[config.mk]
export PLATFORM = ihp-sg13g2
export DESIGN_NAME = load_store_unit
export DESIGN_NICKNAME = d
export VERILOG_FILES = /design/src/rtl/load_store_unit.sv
export SDC_FILE = /design/constraint.sdc
export NUM_CORES = 1
export LEC_CHECK = 0
export BUFFER_PORTS_ARGS = -buffer_cell sg13g2_buf_2
export CORE_MARGIN = 20
export CORE_UTILIZATION = 50
export CTS_CLUSTER_DIAMETER = 50
export DETAILED_ROUTE_END_ITERATION = 10
export HOLD_SLACK_MARGIN = 0.08
export PLACE_DENSITY = 0.78
export SYNTH_ARGS = -nofsm -noshare
export SYNTH_HDL_FRONTEND = slang
export SYNTH_SLANG_ARGS = --single-unit
[constraint.sdc]
create_clock -name clk -period 2.3 [get_ports clk]
set_input_delay 0.345 -clock clk [delete_from_list [all_inputs] [get_ports clk]]
set_output_delay 0.345 -clock clk [all_outputs]
set_load 0.02 [all_outputs]
[src/rtl/load_store_unit.sv]
// Load/store unit: one byte-addressed access per handshake against a word-addressed,
// single-port data memory, with read-modify-write for sub-word stores.
module load_store_unit #(
    parameter int DATA_WIDTH = 32,
    parameter int ADDR_WIDTH = 4
) (
    input  logic                  clk,
    input  logic                  rst,
    input  logic                  req_valid,
    output logic                  req_ready,
    input  logic                  req_we,
    input  logic [2:0]            req_size,
    input  logic [31:0]           req_addr,
    input  logic [DATA_WIDTH-1:0] req_wdata,
    output logic                  resp_valid,
    input  logic                  resp_ready,
    output logic [DATA_WIDTH-1:0] resp_rdata,
    output logic                  resp_err,
    output logic [ADDR_WIDTH-1:0] mem_addr,
    output logic [DATA_WIDTH-1:0] mem_data_in,
    output logic                  mem_we,
    output logic                  mem_re,
    input  logic [DATA_WIDTH-1:0] mem_data_out
);

    typedef enum logic [2:0] {
        S_IDLE     = 3'd0,
        S_LOAD     = 3'd1,
        S_RMW_READ = 3'd2,
        S_STORE    = 3'd3,
        S_RESP     = 3'd4
    } state_t;

    state_t                state_q, state_d;
    logic [2:0]            size_q, size_d;
    logic [1:0]            off_q, off_d;
    logic [DATA_WIDTH-1:0] wdata_q, wdata_d;
    logic [ADDR_WIDTH-1:0] mem_addr_q, mem_addr_d;
    logic [DATA_WIDTH-1:0] mem_data_in_q, mem_data_in_d;
    logic                  mem_we_q, mem_we_d;
    logic                  mem_re_q, mem_re_d;
    logic                  req_ready_q, req_ready_d;
    logic                  resp_valid_q, resp_valid_d;
    logic [DATA_WIDTH-1:0] resp_rdata_q, resp_rdata_d;
    logic                  resp_err_q, resp_err_d;

    // Upper address bits wrap modulo memory size and are deliberately dropped.
    logic addr_unused_s;
    assign addr_unused_s = ^req_addr[31:ADDR_WIDTH+2];

    function automatic logic req_bad(input logic we, input logic [2:0] size, input logic [1:0] off);
        logic bad;
        case (size)
            3'b000:  bad = 1'b0;
            3'b001:  bad = off[0];
            3'b010:  bad = (off != 2'b00);
            3'b100:  bad = we;
            3'b101:  bad = we | off[0];
            default: bad = 1'b1;
        endcase
        return bad;
    endfunction

    function automatic logic [DATA_WIDTH-1:0] extract_load(input logic [DATA_WIDTH-1:0] word,
                                                            input logic [2:0] size,
                                                            input logic [1:0] off);
        logic [7:0]            b;
        logic [15:0]           h;
        logic [DATA_WIDTH-1:0] r;
        b = word[{off, 3'b000} +: 8];
        h = off[1] ? word[31:16] : word[15:0];
        case (size)
            3'b000:  r = {{24{b[7]}}, b};
            3'b001:  r = {{16{h[15]}}, h};
            3'b010:  r = word;
            3'b100:  r = {24'h000000, b};
            3'b101:  r = {16'h0000, h};
            default: r = 32'h0000_0000;
        endcase
        return r;
    endfunction

    function automatic logic [DATA_WIDTH-1:0] merge_store(input logic [DATA_WIDTH-1:0] word,
                                                           input logic [DATA_WIDTH-1:0] wdata,
                                                           input logic [2:0] size,
                                                           input logic [1:0] off);
        logic [DATA_WIDTH-1:0] r;
        r = word;
        case (size)
            3'b000: r[{off, 3'b000} +: 8] = wdata[7:0];
            3'b001: begin
                if (off[1]) begin
                    r[31:16] = wdata[15:0];
                end else begin
                    r[15:0] = wdata[15:0];
                end
            end
            default: r = wdata;
        endcase
        return r;
    endfunction

    // Next-state and next-output computation; all outputs are registered.
    always_comb begin
        state_d       = state_q;
        size_d        = size_q;
        off_d         = off_q;
        wdata_d       = wdata_q;
        mem_addr_d    = mem_addr_q;
        mem_data_in_d = mem_data_in_q;
        mem_we_d      = mem_we_q;
        mem_re_d      = mem_re_q;
        req_ready_d   = req_ready_q;
        resp_valid_d  = resp_valid_q;
        resp_rdata_d  = resp_rdata_q;
        resp_err_d    = resp_err_q;
        case (state_q)
            S_IDLE: begin
                if (req_valid) begin
                    size_d      = req_size;
                    off_d       = req_addr[1:0];
                    wdata_d     = req_wdata;
                    mem_addr_d  = req_addr[ADDR_WIDTH+1:2];
                    req_ready_d = 1'b0;
                    if (req_bad(req_we, req_size, req_addr[1:0])) begin
                        state_d      = S_RESP;
                        resp_valid_d = 1'b1;
                        resp_err_d   = 1'b1;
                        resp_rdata_d = 32'h0000_0000;
                    end else if (!req_we) begin
                        state_d  = S_LOAD;
                        mem_re_d = 1'b1;
                    end else if (req_size == 3'b010) begin
                        state_d       = S_STORE;
                        mem_we_d      = 1'b1;
                        mem_data_in_d = req_wdata;
                    end else begin
                        state_d  = S_RMW_READ;
                        mem_re_d = 1'b1;
                    end
                end else begin
                    req_ready_d = 1'b1;
                end
            end
            S_LOAD: begin
                mem_re_d     = 1'b0;
                resp_rdata_d = extract_load(mem_data_out, size_q, off_q);
                resp_err_d   = 1'b0;
                resp_valid_d = 1'b1;
                state_d      = S_RESP;
            end
            S_RMW_READ: begin
                // Drop read before raising write so the two enables never overlap.
                mem_re_d      = 1'b0;
                mem_we_d      = 1'b1;
                mem_data_in_d = merge_store(mem_data_out, wdata_q, size_q, off_q);
                state_d       = S_STORE;
            end
            S_STORE: begin
                mem_we_d     = 1'b0;
                resp_rdata_d = 32'h0000_0000;
                resp_err_d   = 1'b0;
                resp_valid_d = 1'b1;
                state_d      = S_RESP;
            end
            S_RESP: begin
                if (resp_ready) begin
                    resp_valid_d = 1'b0;
                    resp_rdata_d = 32'h0000_0000;
                    resp_err_d   = 1'b0;
                    req_ready_d  = 1'b1;
                    state_d      = S_IDLE;
                end else begin
                    state_d = S_RESP;
                end
            end
            default: begin
                state_d      = S_IDLE;
                mem_we_d     = 1'b0;
                mem_re_d     = 1'b0;
                resp_valid_d = 1'b0;
                resp_rdata_d = 32'h0000_0000;
                resp_err_d   = 1'b0;
                req_ready_d  = 1'b1;
            end
        endcase
    end

    // State and output registers with asynchronous reset.
    always_ff @(posedge clk or posedge rst) begin
        if (rst) begin
            state_q       <= S_IDLE;
            size_q        <= 3'b000;
            off_q         <= 2'b00;
            wdata_q       <= 32'h0000_0000;
            mem_addr_q    <= '0;
            mem_data_in_q <= 32'h0000_0000;
            mem_we_q      <= 1'b0;
            mem_re_q      <= 1'b0;
            req_ready_q   <= 1'b1;
            resp_valid_q  <= 1'b0;
            resp_rdata_q  <= 32'h0000_0000;
            resp_err_q    <= 1'b0;
        end else begin
            state_q       <= state_d;
            size_q        <= size_d;
            off_q         <= off_d;
            wdata_q       <= wdata_d;
            mem_addr_q    <= mem_addr_d;
            mem_data_in_q <= mem_data_in_d;
            mem_we_q      <= mem_we_d;
            mem_re_q      <= mem_re_d;
            req_ready_q   <= req_ready_d;
            resp_valid_q  <= resp_valid_d;
            resp_rdata_q  <= resp_rdata_d;
            resp_err_q    <= resp_err_d;
        end
    end

    assign req_ready   = req_ready_q;
    assign resp_valid  = resp_valid_q;
    assign resp_rdata  = resp_rdata_q;
    assign resp_err    = resp_err_q;
    assign mem_addr    = mem_addr_q;
    assign mem_data_in = mem_data_in_q;
    assign mem_we      = mem_we_q;
    assign mem_re      = mem_re_q;

endmodule

==> impl_metrics.json, run 1 <==
{
  "outcome": "complete, but fails checks",
  "failed_checks": "fanout limit",
  "start_util": 0.5212,
  "clkTransAtPathRegs_ns": 0.02,
  "max-vdd-ir-drop_mv": 7.368,
  "ys_ff_latch": 113,
  "num_rows": 40,
  "finClkSkew_ns": 0.01535,
  "die_h_um": 197.3,
  "p_leak_nw": 645.0,
  "pwr-share-clk": 0.277,
  "power_mw": 10.48,
  "syn_to_final_growth_pct": 23.97,
  "ios": 177,
  "hp-class": "in -> reg",
  "wl_metal4_mm": 1.590,
  "nets": 1061,
  "synth.area.top_cells": "dfrbpq_1 (45%), mux2_1 (15%), a22oi_1 (5.9%)",
  "clk_latency_ns": 0.38,
  "syn_area_mm2": 0.01237,
  "synth_nets": 831,
  "ys.flop_type": "dfrbpq_1",
  "power_density_mw_per_mm2": 683.7,
  "cp.arrival_ns": 1.85,
  "wl_mm": 31.21,
  "yosysSeqAreaShare": 0.4476,
  "synth_most_common_cell": "dfrbpq_1",
  "grt_first_pass_wirelength_mm": 46.30,
  "fp.dieW_um": 197.3,
  "fmax_mhz": 613.2,
  "hold_buffers": 0,
  "die_area_mm2": 0.03892,
  "fin_crit_sh": 0.7090,
  "antenna_found_initial": 0,
  "cp_max_fo": 8,
  "tightest_slew_ns": 0.5990,
  "synth_cell_types": 31,
  "cts_setup_buffers": 0,
  "cts_resized": 0,
  "cts.sinks": 113,
  "portBuffers": 150,
  "wl_metal3_mm": 14.74,
  "finalHoldViolations": 0,
  "p_int_mw": 7.388,
  "end_kind": "register",
  "pwr-share-comb": 0.327,
  "grt_setup_unrepaired": "false",
  "cts_buffers": 49,
  "relSlewSlack": 0.7611,
  "slew_violations": 0,
  "wire_per_inst_um": 32.18,
  "drt-metal2-wl_mm": 14.86,
  "drtAntennaViolNets": 0,
  "grt_max_degree": 17,
  "post-route-min-period_ns": 1.631,
  "grt_pass1_vias": 6385,
  "setup_ws_ns": 0.6693,
  "synth.top_cell.area_share": 0.4476,
  "path_class": "reg -> reg",
  "avgSynthCellArea_um2": 17.01,
  "vias": 6423,
  "start_kind": "register",
  "postSynthCellCount": 727,
  "overflow": 0,
  "power.switching_mw": 3.096,
  "synth_common_cells": "dfrbpq_1 (113), mux2_1 (100), o21ai_1 (71)",
  "drv_fanout": 1,
  "remaining_drc_errors": 0,
  "root_buffer": "buf_8",
  "place.gp.congestion": 0.5778,
  "clock_path_buffers": 3,
  "fin_tns_setup_ns": 0,
  "setup_viol": 0,
  "cts_max_level": 5,
  "cp_data_required_time_ns": 2.52,
  "power.share.switching": 0.2953,
  "pre_cts_ws_ns": 0.5995,
  "drt_iter0_markers": 352,
  "drive_above_1_share": 0.2113,
  "cts_tree": "built",
  "drt-vias-per-instance": 6.622,
  "yosys.area.top_type": "dfrbpq_1",
  "yosys_warnings": 1,
  "diodes": 0,
  "grt_usage": 0.1059,
  "drv_cap": 0,
  "power_frac_seq": 0.395,
  "core_area_mm2": 0.02373,
  "dp.final_hpwl_mm": 24.12,
  "dr.pass1.iters": 5,
  "nWellTaps": 0
}
==> power groups by stage <==
stage                     registers [mW]  logic (mW)  clock network (mW)
after floorplan                     4.25        2.26                   0
after global placement              4.14        3.33                   0
after detailed placement            4.15        3.38                   0
after CTS                           4.14        3.41                2.92
after global routing                4.20        3.70                3.04
final                               4.15        3.43                2.91
==> cell usage in the layout (no fill, tap or decap), types with 2 or more instances in the layout <==
cell type  instances
a21o_1            10
a21oi_1           41
a221oi_1          31
a22oi_1           67
and2_1            35
and3_1            14
and4_1             8
buf_1            100
buf_16            16
buf_2            151
buf_8             33
dfrbpq_1         113
inv_1             63
mux2_1           100
nand2_1            6
nand2b_1          16
nand3_1            5
nand3b_1           2
nand4_1            4
nor2_1            17
nor2_2             2
nor2b_1           28
nor3_1            22
nor4_1             3
o21ai_1           71
or2_1              5
or4_1              3
==> cell families (layout without fill, tap and decap cells) <==
kind of cell	after synthesis	count (layout)	share of synthesized area
mux	101	101	0.1498
buf+inv	121	364	0.07967
compound gates	220	220	0.1876
flops	113	113	0.4476
simple gates	172	172	0.1353
==> worst max-delay path: stages (launching register included) <==
cell	delay [ns]
dfrbpq_1	0.20
buf_1	0.17
nand2b_1	0.22
nor2_1	0.19
nand2b_1	0.22
buf_1	0.16
buf_1	0.16
o21ai_1	0.15
==> path summary, 6_finish.rpt <==
| path | start | end | cells past startpoint | slack [ns] |
|---|---|---|---|---|
| hold / removal | req_addr[5] | mem_addr[3]$_DFFE_PP0P_ | 2 | 0.17 |
| setup reg to reg | state_q[0]$_DFFE_PP0P_ | resp_rdata[17]$_DFFE_PP0P_ | 7 | 0.67 |
| max in group asynchronous | rst | resp_rdata[5]$_DFFE_PP0P_ | 5 | 1.46 |
| setup / recovery | state_q[0]$_DFFE_PP0P_ | resp_rdata[17]$_DFFE_PP0P_ | 7 | 0.67 |
| min in group asynchronous | rst | wdata_q[27]$_DFFE_PP0P_ | 2 | 0.24 |
| hold reg to reg | resp_err$_DFFE_PP0P_ | resp_err$_DFFE_PP0P_ | 2 | 0.30 |
==> registers in the layout, indices dropped and copies added, names as in the netlist <==
signal,count
mem_re,1
resp_rdata,32
mem_data_in,32
off_q,2
state_q,3
wdata_q,32
mem_we,1
mem_addr,4
req_ready,1
size_q,3
resp_valid,1
resp_err,1
==> stage by stage <==
stage | utilization | hold slack, ns | cells | area, µm²
after floorplan | - | 0.2929 | 727 | 12370
after global placement | 0.5793 | 0.2928 | 906 | 13750
after detailed placement | 0.5793 | 0.2907 | 906 | 13750
after CTS | 0.6461 | 0.1376 | 970 | 15330
after global routing | 0.6461 | 0.1279 | 970 | 15330
final | 0.6461 | 0.1698 | 970 | 15330
==> area by class of cell <==
type	instances	area, µm²
Multi-Input combinational cell	493	5848
Fill cell	1157	8399
Timing Repair Buffer	251	2096
Clock buffer	49	1504
Inverter	49	268.5
Clock inverter	15	81.65
Sequential cell	113	5536
==> layer usage <==
metal,GRT usage,part of all wire
Metal2,0.2500,0.48
Metal3,0.1763,0.47
Metal4,0.005820,0.051
Metal5,0,0.00074
Note: power is estimated with default switching activity, not from simulation.
==> inputs of run 2 (changes only) <==
- clock period: 2.3 -> 1.5 ns (I/O delays scaled with it)
==> run 2 against run 1 <==
Net effect: the flow still finishes with violations (fanout limit); sequential share of layout area is 2.0 points lower; critical path depth rose by 1; routed wire length rose by 6.4%; register-to-register slack got worse by 0.54 ns; die area did not move; clock power up 54%; utilization rose by 3.8 points; global-route usage rose by 0.58 points; worst hold slack lost 0.060 ns; final cell count is 6.5% higher; first-iteration DRC count is 59% higher; via count rose by 7.7%; critical path type is now in -> reg; largest power group unchanged.
==> impl_metrics.json, run 2 (synthesized netlist as in run 1, its figures left out) <==
{
  "slew_violations": 0,
  "post-route-min-period_ns": 1.490,
  "cts_max_level": 5,
  "place.gp.congestion": 0.5790,
  "tightest_slew_ns": 0.3754,
  "clkTransAtPathRegs_ns": 0.02,
  "wire_per_inst_um": 32.14,
  "grt_usage": 0.1117,
  "fin_crit_sh": 0.9930,
  "dp.final_hpwl_mm": 24.86,
  "cts_buffers": 49,
  "cp.buffers_inverters": 4,
  "mostFrequentLayoutCells": "buf_2 (161), dfrbpq_1 (113), buf_1 (106)",
  "ios": 177,
  "wl_metal3_mm": 15.02,
  "portBuffers": 150,
  "drv_fanout": 1,
  "drive_above_1_share": 0.2120,
  "r2r_start": "off_q[1]$_DFFE_PP0P_",
  "critPathMaxStageDelay_ns": 0.36,
  "cts.sinks": 113,
  "wl_mm": 33.21,
  "grt_max_degree": 17,
  "num_rows": 40,
  "cp_data_required_time_ns": 1.73,
  "final_util": 0.6846,
  "critPathSlowestCell": "dlygate4sd3_1",
  "cts_tree": "built",
  "drt-metal2-wl_mm": 16.33,
  "drv_cap": 0,
  "setup_viol": 0,
  "pre_cts_ws_ns": 0.07797,
  "post_dp_cell_area_mm2": 0.01395,
  "fp.dieW_um": 197.3,
  "clock_path_buffers": 3,
  "holdCritStartpoint": "mem_data_out[1]",
  "power_density_mw_per_mm2": 1006,
  "p_leak_nw": 613.0,
  "die_area_mm2": 0.03892,
  "outcome": "complete, but fails checks",
  "start_util": 0.5212,
  "finClkSkew_ns": 0.01434,
  "drtAntennaViolNets": 0,
  "path_delay_family": "buffers and inverters",
  "max-vdd-ir-drop_mv": 9.741,
  "grt_first_pass_wirelength_mm": 48.99,
  "fin_tns_setup_ns": 0,
  "root_buffer": "buf_8",
  "hp-class": "in -> reg",
  "cp_max_fo": 8,
  "die_h_um": 197.3,
  "grt_pass1_vias": 6741,
  "path_class": "in -> reg",
  "setup_ws_ns": 0.01044,
  "wl_metal4_mm": 1.792,
  "relSlewSlack": 0.8503,
  "crit_start": "req_size[2]",
  "nWellTaps": 0,
  "stdcell_area_mm2": 0.01625,
  "fmax_mhz": 671.3,
  "vias": 6917,
  "syn_to_final_growth_pct": 31.35,
  "dr.pass1.iters": 5,
  "diodes": 0,
  "nets": 1124,
  "clk_latency_ns": 0.38,
  "drt_iter0_markers": 558,
  "antenna_found_initial": 0,
  "finalHoldViolations": 0,
  "grt_setup_unrepaired": "false",
  "remaining_drc_errors": 0,
  "hold_ws_ns": 0.1102,
  "cp.arrival_ns": 1.72,
  "failed_checks": "fanout limit",
  "cp_cell_sequence": "dlygate4sd3_1 -> buf_2 -> or4_1 -> or4_1 -> buf_4 -> buf_2 -> a22oi_1 -> o21ai_1",
  "end_kind": "register",
  "final_common_cell": "buf_2",
  "drt-vias-per-instance": 6.696,
  "start_kind": "input port",
  "core_area_mm2": 0.02373,
  "overflow": 0
}
run 2: changes by cell type in the layout (fill, tap and decap cells not counted):
cell and delta:
buf_1 +6, buf_2 +10, buf_4 +2, buf_8 +2, dlygate4sd3_1 +43
run 2: through the flow:
step	power (mW)	cells
4_1_cts	16.25	1025
2_1_floorplan	9.974	727
3_5_place_dp	11.68	925
5_1_grt	17.03	1033
6_report	16.35	1033
3_3_place_gp	11.56	925
run 2: repair_timing:
action                     in CTS  in global routing
hold buffers                   36                  7
resized for setup               0                  0
setup buffers                   0                  1
setup endpoints to repair       0                  3
hold endpoints to repair       48                  7
run 2: layer usage:
layer | track usage | up-vias | part of all wire
Metal4 | 0.001598 | 15 | 0.054
Metal2 | 0.2768 | 3258 | 0.49
Metal5 | 0 | - | 0.0016
Metal3 | 0.1793 | 306 | 0.45
Metal1 | - | 3338 | -
run 2: worst paths after layout:
kind	cells after the start	endpoint	slack, ns
min	3	resp_rdata[1]$_DFFE_PP0P_	0.11
max reg2reg	6	mem_data_in[21]$_DFFE_PP0P_	0.13
min reg2reg	2	resp_err$_DFFE_PP0P_	0.31
min in group asynchronous	2	mem_data_in[27]$_DFFE_PP0P_	0.14
max in group asynchronous	4	resp_rdata[14]$_DFFE_PP0P_	0.83
max	8	mem_data_in[9]$_DFFE_PP0P_	0.01
run 2: worst register-to-register path, stage by stage, from the launching register on:
cell and delay (ns):
dfrbpq_1 0.22, buf_2 0.16, buf_1 0.20, buf_1 0.20
a21oi_1 0.10, nor3_1 0.25, o21ai_1 0.12
run 2: where the power goes:
| group | internal (mW) | switching (mW) |
|---|---|---|
| clock network | 3.19 | 1.29 |
| logic | 2.52 | 2.97 |
| registers | 5.76 | 0.622 |
| total | 11.5 | 4.88 |
run 2: final cells by class:
type / count / area (µm²)
fillers: 1074 / 7486
flip-flops and latches: 113 / 5536
repair buffers: 314 / 3008
clock inverters: 15 / 81.65
multi-input cells: 493 / 5848
clock buffers: 49 / 1504
inverters: 49 / 268.5
==> inputs of run 3 (changes only) <==
- HOLD_SLACK_MARGIN: 0.08 -> default
- PLACE_DENSITY: 0.78 -> 0.79
==> run 3 against run 2 <==
Net effect: the flow still finishes with violations (fanout limit); routed wire length shrank 6.8%; critical path depth shrank 3; non-clock buffer count shrank 48; utilization shrank 3.1 points; final area shrank 4.5%; largest power group unchanged; sequential cell count is the same.
==> impl_metrics.json, run 3 (synthesized netlist as in run 1, its figures left out) <==
{
  "outcome": "complete, but fails checks",
  "failed_checks": "fanout limit",
  "relSlewSlack": 0.8619,
  "cts_setup_buffers": 0,
  "cts_buffers": 49,
  "diodes": 0,
  "slew_violations": 0,
  "finClkSkew_ns": 0.01846,
  "nWellTaps": 0,
  "cp_cell_sequence": "nand2b_1 -> buf_1 -> nor2_1 -> a221oi_1 -> o21ai_1",
  "grt_pass1_vias": 6632,
  "cts_max_level": 5,
  "post-route-min-period_ns": 1.336,
  "fp.dieW_um": 197.3,
  "max-vdd-ir-drop_mv": 19.04,
  "clk_latency_ns": 0.38,
  "num_rows": 40,
  "grt_first_pass_wirelength_mm": 46.51,
  "wire_per_inst_um": 31.42,
  "syn_to_final_growth_pct": 25.39,
  "fin_tns_setup_ns": 0,
  "grt_usage": 0.1058,
  "finalHoldViolations": 0,
  "worstReg2RegEnd": "resp_rdata[6]$_DFFE_PP0P_",
  "end_kind": "register",
  "hold_path_end": "state_q[0]$_DFFE_PP0P_",
  "cts_tree": "built",
  "hp-class": "in -> reg",
  "final_common_cell": "buf_2",
  "power_mw": 16.15,
  "place.gp.congestion": 0.5732,
  "dr.pass1.iters": 4,
  "r2r_start": "off_q[0]$_DFFE_PP0P_",
  "setup_viol": 0,
  "die_area_mm2": 0.03892,
  "core_area_mm2": 0.02373,
  "clkTransAtPathRegs_ns": 0.02,
  "drive_above_1_share": 0.2234,
  "hold_depth": 3,
  "nets": 1076,
  "start_kind": "register",
  "reg2reg_depth": 5,
  "root_buffer": "buf_8",
  "path_class": "reg -> reg",
  "clock_path_buffers": 3,
  "fin_crit_sh": 0.8909,
  "drtAntennaViolNets": 0,
  "cp.arrival_ns": 1.58,
  "cp_max_fo": 8,
  "grt_setup_unrepaired": "false",
  "hold_buffers": 0,
  "overflow": 0,
  "cts_resized": 0,
  "die_h_um": 197.3,
  "wl_mm": 30.95,
  "drv_fanout": 1,
  "holdCritStartpoint": "req_valid",
  "cp_data_required_time_ns": 1.75,
  "drt-vias-per-instance": 6.661,
  "drv_cap": 0,
  "vias": 6561,
  "dp.final_hpwl_mm": 24.42,
  "path_delay_family": "simple AND/OR/NAND/NOR gates",
  "portBuffers": 150,
  "grt_max_degree": 17,
  "critPathSlowestCell": "dfrbpq_1",
  "drt_iter0_markers": 425,
  "rrSetupSlack_ns": 0.16,
  "p_leak_nw": 639.9,
  "power_density_mw_per_mm2": 1041,
  "start_util": 0.5212,
  "fmax_mhz": 748.3,
  "remaining_drc_errors": 0,
  "critPathMaxStageDelay_ns": 0.28,
  "crit_start": "off_q[0]$_DFFE_PP0P_",
  "ios": 177,
  "cp.buffers_inverters": 1,
  "tightest_slew_ns": 0.3463,
  "mostFrequentLayoutCells": "buf_2 (162), dfrbpq_1 (113), mux2_1 (100), buf_1 (100), o21ai_1 (71)",
  "antenna_found_initial": 0,
  "final_util": 0.6535,
  "cts.sinks": 113
}
run 3: cell types whose count changed in the layout (fill, tap and decap cells not counted), sizes merged:
| cell | before | now |
|---|---|---|
| dlygate4sd3 | 43 | 0 |
| buf | 320 | 315 |
run 3: worst max path at each step:
stage / to / slack [ns] / cells after the start
CTS: resp_rdata[12]$_DFFE_PP0P_ / 0.18 / 7
floorplan: mem_addr[0]$_DFFE_PP0P_ / 0.08 / 1
global route: resp_rdata[8]$_DFFE_PP0P_ / 0.05 / 7
global placement: mem_data_in[14]$_DFFE_PP0P_ / 0.12 / 7
detailed placement: mem_data_in[9]$_DFFE_PP0P_ / 0.09 / 7
finish: resp_rdata[6]$_DFFE_PP0P_ / 0.16 / 5
run 3: where the power goes:
part,switching [mW],internal (mW)
Sequential,0.623,5.77
Combinational,2.90,2.44
Clock,1.23,3.19
Total,4.76,11.4
run 3: metal layers:
| layer | wire length [µm] | up-vias | global-route usage |
|---|---|---|---|
| Metal4 | 1608 | 7 | 0.001027 |
| Metal1 | - | 3245 | - |
| Metal2 | 14850 | 3059 | 0.2580 |
| Metal5 | 113 | - | 0.001074 |
| Metal3 | 14380 | 250 | 0.1725 |
run 3: worst reg2reg max path: stages (launching register included):
cell      delay [ns]
dfrbpq_1        0.28
nand2b_1        0.25
buf_1           0.15
nor2_1          0.21
a221oi_1        0.19
o21ai_1         0.12
run 3: final cells by class:
| class | count | area, µm² |
|---|---|---|
| clock buffers | 49 | 1504 |
| clock inverters | 15 | 81.65 |
| fillers | 1130 | 8223 |
| inverters | 49 | 268.5 |
| multi-input cells | 493 | 5848 |
| flip-flops and latches | 113 | 5536 |
| repair buffers | 266 | 2272 |
run 3: per-stage QoR:
| step | hold WS [ns] | instance area, µm² | cells | setup WS, ns |
|---|---|---|---|---|
| 2_1_floorplan | 0.2929 | 12370 | 727 | 0.07703 |
| 3_3_place_gp | 0.3001 | 13920 | 921 | 0.1249 |
| 3_5_place_dp | 0.3033 | 13920 | 921 | 0.08809 |
| 4_1_cts | 0.02898 | 15510 | 985 | 0.1795 |
| 5_1_grt | 0.009813 | 15510 | 985 | 0.04591 |
| 6_report | 0.04856 | 15510 | 985 | 0.1636 |
